<file path="src/rtl/noc_crossbar.sv">
// noc_crossbar: per-router switch-traversal crossbar.
// Each output independently selects one input flit (multicast allowed).
// Out-of-range selects produce the all-zero flit.
// Optional output register stage: define CROSSBAR_OUT_REG_EN to add one
// flop stage with 1-cycle latency and synchronous active-high reset.
// Without the macro the block is a purely combinational mux and clk/rst
// are unused.

package noc_params;
    localparam int VC_SIZE          = 4;
    localparam int DEST_ADDR_SIZE_X = 4;
    localparam int DEST_ADDR_SIZE_Y = 4;
    localparam int HEAD_PL_SIZE     = 20;
    localparam int FLIT_DATA_SIZE   = VC_SIZE + DEST_ADDR_SIZE_X
                                    + DEST_ADDR_SIZE_Y + HEAD_PL_SIZE;

    typedef enum logic [1:0] {
        HEAD     = 2'd0,
        BODY     = 2'd1,
        TAIL     = 2'd2,
        HEADTAIL = 2'd3
    } flit_label_t;

    typedef struct packed {
        logic [VC_SIZE-1:0]          vc_id;
        logic [DEST_ADDR_SIZE_X-1:0] x_dest;
        logic [DEST_ADDR_SIZE_Y-1:0] y_dest;
        logic [HEAD_PL_SIZE-1:0]     head_pl;
    } head_data_t;

    typedef union packed {
        head_data_t                head_data;
        logic [FLIT_DATA_SIZE-1:0] bt_pl;
    } flit_data_t;

    typedef struct packed {
        flit_label_t flit_label;
        flit_data_t  data;
    } flit_t;
endpackage

module noc_crossbar
    import noc_params::*;
#(
    parameter  int INPUT_NUM  = 4,
    parameter  int OUTPUT_NUM = 4,
    localparam int SEL_SIZE   = $clog2(INPUT_NUM)
) (
    input  logic                clk,
    input  logic                rst,
    input  flit_t               data_i [INPUT_NUM],
    input  logic [SEL_SIZE-1:0] sel_i  [OUTPUT_NUM],
    output flit_t               data_o [OUTPUT_NUM]
);

    // Reject configurations the select encoding cannot represent.
    if (INPUT_NUM < 2) begin : g_bad_inputs
        $error("noc_crossbar: INPUT_NUM must be >= 2");
    end
    if (OUTPUT_NUM < 1) begin : g_bad_outputs
        $error("noc_crossbar: OUTPUT_NUM must be >= 1");
    end

    flit_t data_d [OUTPUT_NUM];

    // Per-output AND-OR mux: an output takes input i only on an exact
    // select match, so unused select codes (and X selects) yield zero.
    always_comb begin
        for (int o = 0; o < OUTPUT_NUM; o++) begin
            // NOTE: assign a default before any conditional update so every
            // path writes data_d and no latch is inferred.
            data_d[o] = '0;
            for (int i = 0; i < INPUT_NUM; i++) begin
                if (sel_i[o] == SEL_SIZE'(i)) begin
                    data_d[o] = data_i[i];
                end
            end
        end
    end

`ifdef CROSSBAR_OUT_REG_EN
    flit_t data_q [OUTPUT_NUM];

    // Output register: capture the muxed flits every edge, clear on reset.
    always_ff @(posedge clk) begin
        for (int o = 0; o < OUTPUT_NUM; o++) begin
            // NOTE: sequential state uses non-blocking assignments so every
            // flop samples pre-edge values regardless of statement order.
            if (rst) begin
                data_q[o] <= '0;
            end else begin
                data_q[o] <= data_d[o];
            end
        end
    end

    assign data_o = data_q;
`else
    // clk and rst have no function in the combinational build.
    logic unused_clk_rst;
    assign unused_clk_rst = clk ^ rst;

    assign data_o = data_d;
`endif

endmodule

</file>
<file path="config.mk">
export PLATFORM = asap7
export DESIGN_NAME = noc_crossbar
export DESIGN_NICKNAME = d
export VERILOG_FILES = /design/src/rtl/noc_crossbar.sv
export SDC_FILE = /design/constraint.sdc
export NUM_CORES = 1
export LEC_CHECK = 0
export BUFFER_PORTS_ARGS = -buffer_cell BUFx2_ASAP7_75t_R
export CAP_MARGIN = 0
export CORE_AREA = 1 1 12.5 17.3
export CORNER = TC
export DETAILED_ROUTE_END_ITERATION = 10
export DIE_AREA = 0 0 13.5 18.3
export PLACE_DENSITY = 0.81
export SLEW_MARGIN = 15
export SYNTH_ARGS = -nofsm -noshare
export SYNTH_HDL_FRONTEND = slang
export SYNTH_SLANG_ARGS = --single-unit
export TNS_END_PERCENT = 10
</file>
<file path="constraint.sdc">
# times in ps, capacitances in fF
create_clock -name vclk -period 340
set_clock_uncertainty 5 [all_clocks]
set_input_delay 68 -clock vclk [all_inputs]
set_output_delay 68 -clock vclk [all_outputs]
set_load 5 [all_outputs]
</file>
==> metrics, run 1 <==
max_cap viols=0; worst endpoint data arrival time=256 ps; share of cells above drive strength 1=68.13%; core area=185.5 um2; antenna cells=0; Die ar.=247.1 um2; Final Cycle Share=96.80%; Netlist cell types=10; TNS Setup=0 ps; post-CTS sizing=0; Hold Vio Cnt, Final=0; final worst hold slack=219.7 ps; initial drt markers=230; WL final=2509 um; DR vias/cell=7.447; Nets=1215; CP Data Required Time=267 ps; hpwl dp=1953 um; worst-path fanout max=27; status=complete, no violations; RSZ-0062 raised after global routing=no; Slew @ Worst Pin=127.8 ps; drt first pass iters=4; VDD IR max=1.435 mV; Starting Density=48.90%; Slew HR=60.06%; first-pass GRT wire length=3883 um; Post-DRT Antenna Nets=0; Slew Viols, Final=0; synthesis warning total=1; Worst Setup End Kind=output pin; pwr/cell area=4220 nW/um2; area leader, netlist=OA211x2; synth top area cells=OA211x2, NAND2x1, NOR2x2, BUFx12f, INVx1; GR Overflow Total=0; Max Fclk=3038 MHz; Hold Path Class=input port to output pin; Final setup viols=0; DR WL/cell=2.114 um; startpoint types=input port; Leakage=81.61 nW; # hold bufs at CTS=0; post-synthesis sequential area ratio=0%; Layout area overhead=17.84%; kind of critical path=input port to output pin; Die W=13.50 um; Residual DRC=0; vias in the first global route=8185; clock buffers=0; die height=18.30 um; post-CTS setup repair buffer count=0; Avg Synthesized Cell Area=0.1085 um2; FFs & Latches=0; I/O pin cnt=282; Tot GR Track Use=11.81%; min Tclk post-route=329.1 ps; standard-cell row count=60; routed vias=8840; number of port buffers=280; post-synthesis instance total=836; FF+latch area=0 um2; Post-Syn Nets=982; GPL Wtd Cong=0.5584; Netlist Area Pre-Place=90.69 um2; largest net degree at the start of global routing=35; Yosys top cell area share=34.98%
layer usage:
layer / vias up / wire length (um) / share of wire (%) / global-route usage, %
M1: 3358 / - / - / -
M2: 4671 / 743 / 30 / 22.79
M3: 641 / 1308 / 52 / 26.22
M4: 170 / 287 / 11 / 3.612
M5: 0 / 169 / 6.7 / 4.408
M6: 0 / 0 / 0 / 0
M7: - / 0 / 0 / 0
cells in the mapped netlist, drive strengths merged:
master and n:
NAND2 272, OA211 272, NOR2 136, BUF 84, INV 72
final timing paths:
path                  startpoint     endpoint  slack [ps]  cells after the start
worst max-delay path    sel_i[3]   data_o[67]          11                      6
worst min-delay path  data_i[33]  data_o[135]         220                      5
area by class of cell:
type | instances | area (um2)
Timing Repair Buffer | 315 | 24.82
Tap cell | 120 | 3.499
Inverter | 72 | 3.208
Fill cell | 1091 | 78.59
Multi-Input combinational cell | 680 | 75.35
stage by stage:
stage	area, um2	utilization, %	instances	worst slack, ps	total power, mW
2_1_floorplan	90.69	-	836	86.93	0.3530
3_3_place_gp	106.9	57.63	1187	19.21	0.4481
4_1_cts	106.9	57.63	1187	17.96	0.4517
6_report	106.9	57.63	1187	10.88	0.4510
3_5_place_dp	106.9	57.63	1187	17.87	0.4508
5_1_grt	106.9	57.63	1187	9.673	0.4665
logic make-up after synthesis:
| group | synth area share, % |
|---|---|
| AOI/OAI and AO/OA | 34.98 |
| and+or+nand+nor | 48.10 |
| buffers and inverters | 16.91 |
critical path, stage by stage:
cell and delay (ps):
BUFx4 38, BUFx6f 36, NAND2x1 22, OA211x2 32, NOR2x2 11, BUFx2 27
cell usage in the layout (no fill, tap or decap):
cell type and instances:
NOR2x2 136, BUFx3 14, OA211x2 272, INVx1 68, BUFx4 4, BUFx6f 21
BUFx2 276, NAND2x1 272, INVx2 4
where the power goes:
part / internal [mW] / total [mW] / switching (mW)
combinational: 0.185 / 0.451 / 0.266
sequential: 0 / 0 / 0
clock: 0 / 0 / 0
Note: power is estimated with default switching activity, not from simulation.
==> run 2: changes to the inputs <==
Settings changed: CORE_AREA 1 1 12.5 17.3 to 1 1 11.8 16.3, DIE_AREA 0 0 13.5 18.3 to 0 0 12.8 17.3, PLACE_DENSITY 0.81 to 0.9.
==> run 2 against run 1 <==
  * Power grew 0.71%
  * Cell count grew 0.17%
  * Combinational power is essentially flat
  * Hold slack gained 0.50 ps
  * Highest routed layer unchanged
  * Fmax grew 1.5%
  * Die area shrank 10%
  * Cell area grew 0.60%
  * Via count grew 0.20%
  * Sequential share of layout area is the same
  * First-iteration DRC count shrank 20%
  * Non-clock buffer count grew 10
  * Flip-flop and latch count is the same
==> metrics, run 2 (same netlist as run 1, synthesis figures left out) <==
vias in the first global route=8510; slowest CP cell=OA211x2; commonest non-fill, non-tap cell in the layout=BUFx2; GPL Wtd Cong=0.5465; Worst path top cell family by delay=buffers and inverters; Worst Setup End Kind=output pin; Starting Density=55.81%; Hold Vio Cnt, Final=0; Slew Viols, Final=0; first-pass GRT wire length=3939 um; largest net degree at the start of global routing=35; startpoint types=input port; Nets=1225; CP Data Required Time=267 ps; Max Fclk=3084 MHz; Die W=12.80 um; commonest cells after routing, fill and taps aside=BUFx2, NAND2x1, OA211x2; wire length on M4=326 um; WL final=2511 um; hpwl dp=1991 um; drt first pass iters=4; GR Overflow Total=0; Die ar.=221.4 um2; FF+latch area=0 um2; Post-DRT Antenna Nets=0; Tot GR Track Use=13.19%; DR WL/cell=2.112 um; VDD IR max=2.137 mV; Final setup viols=0; Slew @ Worst Pin=123.0 ps; I/O pin cnt=282; post-CTS sizing=0; setup ws final=15.76 ps; core area=162.5 um2; status=complete, no violations; M2 WL=657 um; Place WS=21.07 ps; Leakage=82.63 nW; DR vias/cell=7.450; number of port buffers=280; min Tclk post-route=324.2 ps; worst endpoint data arrival time=251 ps; initial drt markers=184; Max stage delay on crit path=71 ps; kind of critical path=input port to output pin; M3 WL=1366 um; routed vias=8858; Layout area overhead=18.55%; # hold bufs at CTS=0; FFs & Latches=0; post-CTS setup repair buffer count=0; RSZ-0062 raised after global routing=no; DR top layer=M5; worst-path fanout max=34; Hold Path Class=input port to output pin; clock buffers=0; share of cells above drive strength 1=68.43%; standard-cell row count=56; crit-path cells=BUFx2 -> INVx2 -> OA211x2 -> NOR2x2 -> BUFx2; Buf/Inv on CP=3; max_cap viols=0; Final Cycle Share=95.36%; pwr/cell area=4225 nW/um2; Slew HR=61.57%; TNS Setup=0 ps; most used cell, CP=BUFx2; antenna cells=0; Residual DRC=0; die height=17.30 um
## run 2: cell count changes in the layout (fill, tap and decap cells not counted)
cell / previous run / this run
BUFx3: 14 / 24
## run 2: layout make-up
class / count / area, um2
tap: 112 / 3.266
inverter: 72 / 3.208
fill: 830 / 54.97
timing repair buffer: 325 / 25.69
multi-input combinational: 680 / 75.35
## run 2: path summary, 6_finish.rpt
check | start | to | slack [ps] | cells after the start
worst max-delay path | sel_i[4] | data_o[84] | 16 | 5
worst min-delay path | data_i[12] | data_o[80] | 220 | 5
## run 2: report_power, final
group          total [mW]  internal, mW  switching (mW)
Sequential              0             0               0
Clock                   0             0               0
Combinational       0.454         0.187           0.267
Total               0.454         0.187           0.267
## run 2: per-stage QoR
stage	instances	hold slack (ps)	utilization (%)	total power, mW	area, um2
after floorplan	836	168.8	-	0.3530	90.69
after global placement	1189	218.5	66.17	0.4492	107.5
after detailed placement	1189	219.4	66.17	0.4536	107.5
after CTS	1189	219.5	66.17	0.4543	107.5
after global routing	1189	221.8	66.17	0.4689	107.5
final	1189	220.2	66.17	0.4542	107.5
## run 2: worst min-delay path: cells and delay by family
family	cells	cell delay, ps
AOI/OAI and AO/OA	1	24
buffers and inverters	2	46
and+or+nand+nor	2	18
## run 2: per-layer routing
| metal | track usage, % | vias to the layer above |
|---|---|---|
| M7 | 0 | - |
| M6 | 0 | 0 |
| M5 | 4.383 | 0 |
| M4 | 4.280 | 173 |
| M3 | 30.65 | 707 |
| M2 | 23.85 | 4600 |
| M1 | - | 3378 |
==> run 3: changes to the inputs <==
Settings changed: GPL_TIMING_DRIVEN set to 0.
==> run 3 against run 2 <==
  * Count of clock-buffer cells in the layout unchanged
  * Sequential share of layout area is the same
  * Combinational power is 6.8% higher
  * Routed wire length up 23%
  * Global-route usage up 2.9 points
  * Flip-flop and latch count is the same
  * First-iteration DRC count grew 10%
  * Power is 6.7% higher
  * Die area did not move
  * Cell area increased by 6.1%
  * Largest cell class unchanged
  * Highest routed layer unchanged
==> metrics, run 3 (same netlist as run 1, synthesis figures left out) <==
status=complete, no violations; standard-cell row count=56; Max Fclk=3106 MHz; pwr/cell area=4248 nW/um2; Final Cycle Share=94.71%; Layout area overhead=25.79%; die height=17.30 um; total power=484.6 uW; startpoint types=input port; largest net degree at the start of global routing=11; max_cap viols=0; RSZ-0062 raised after global routing=no; post-CTS setup repair buffer count=0; Slew @ Worst Pin=42.46 ps; number of port buffers=276; worst-path fanout max=10; # hold bufs at CTS=0; routed vias=9473; Hold Vio Cnt, Final=0; Slew Viols, Final=0; Die W=12.80 um; Die ar.=221.4 um2; DR vias/cell=7.739; Residual DRC=0; first-pass GRT wire length=4631 um; Worst Setup End Kind=output pin; WL final=3097 um; FFs & Latches=0; filler cell count=942; vias in the first global route=9062; antenna cells=0; TNS Setup=0 ps; Post-DRT Antenna Nets=0; CP Data Required Time=267 ps; DR WL/cell=2.530 um; clock buffers=0; initial drt markers=203; Nets=1260; worst endpoint data arrival time=249 ps; I/O pin cnt=282; commonest cells after routing, fill and taps aside=BUFx2, NAND2x1, OA211x2; kind of critical path=input port to output pin; core area=162.5 um2; hpwl dp=2401 um; FF+latch area=0 um2; drt first pass iters=4; min Tclk post-route=322.0 ps; GPL Wtd Cong=0.5784; VDD IR max=2.147 mV; GR Overflow Total=0; Hold Path Class=input port to output pin; Final setup viols=0; share of cells above drive strength 1=69.42%; Starting Density=55.81%; commonest non-fill, non-tap cell in the layout=BUFx2; Tot GR Track Use=16.07%; Slew HR=86.73%; post-CTS sizing=0; Leakage=91.91 nW
==> run 3: changes by cell type in the layout (fill, tap and decap cells not counted) <==
| cell | before | now |
|---|---|---|
| BUFx12f | 0 | 24 |
| BUFx2 | 276 | 308 |
| BUFx3 | 24 | 4 |
| BUFx4 | 4 | 0 |
| BUFx4f | 0 | 12 |
| BUFx6f | 21 | 12 |
==> run 3: final cells by class <==
class / instances / area (um2) / area share (%)
Inverter: 72 / 3.208 / 2.812
Multi-Input combinational cell: 680 / 75.35 / 66.05
Timing Repair Buffer: 276 / 20.12 / 17.64
Tap cell: 112 / 3.266 / 2.863
Buffer: 84 / 12.13 / 10.63
==> run 3: per-layer routing <==
layer | routed length (um) | vias up | share of wire [%] | global-route usage, %
M1 | - | 3448 | - | -
M2 | 903 | 4897 | 29 | 31.70
M3 | 1620 | 910 | 52 | 36.21
M4 | 367 | 218 | 12 | 3.399
M5 | 206 | 0 | 6.7 | 5.765
M6 | 0 | 0 | 0 | 0
M7 | 0 | - | 0 | 0
==> run 3: power breakdown <==
group          internal (mW)  switching (mW)
combinational          0.205           0.280
clock                      0               0
sequential                 0               0
total                  0.205           0.280
==> run 3: worst max-delay path, stage by stage <==
cell	delay [ps]
BUFx2	27
INVx2	23
BUFx2	37
OA211x2	48
NOR2x2	12
BUFx2	28
==> run 3: worst paths after layout <==
path	end	from	depth (start not counted)
max	data_o[93]	sel_i[4]	6
min	data_o[67]	sel_i[2]	4
==> run 3: stage by stage <==
step | instances | setup WS (ps) | hold slack, ps | util, % | cell area [um2]
global placement | 1224 | 24.01 | 218.4 | 70.21 | 114.1
finish | 1224 | 17.99 | 218.2 | 70.21 | 114.1
CTS | 1224 | 21.23 | 219.0 | 70.21 | 114.1
global route | 1224 | 11.39 | 221.0 | 70.21 | 114.1
floorplan | 836 | 86.93 | 168.8 | - | 90.69
detailed placement | 1224 | 21.04 | 218.9 | 70.21 | 114.1
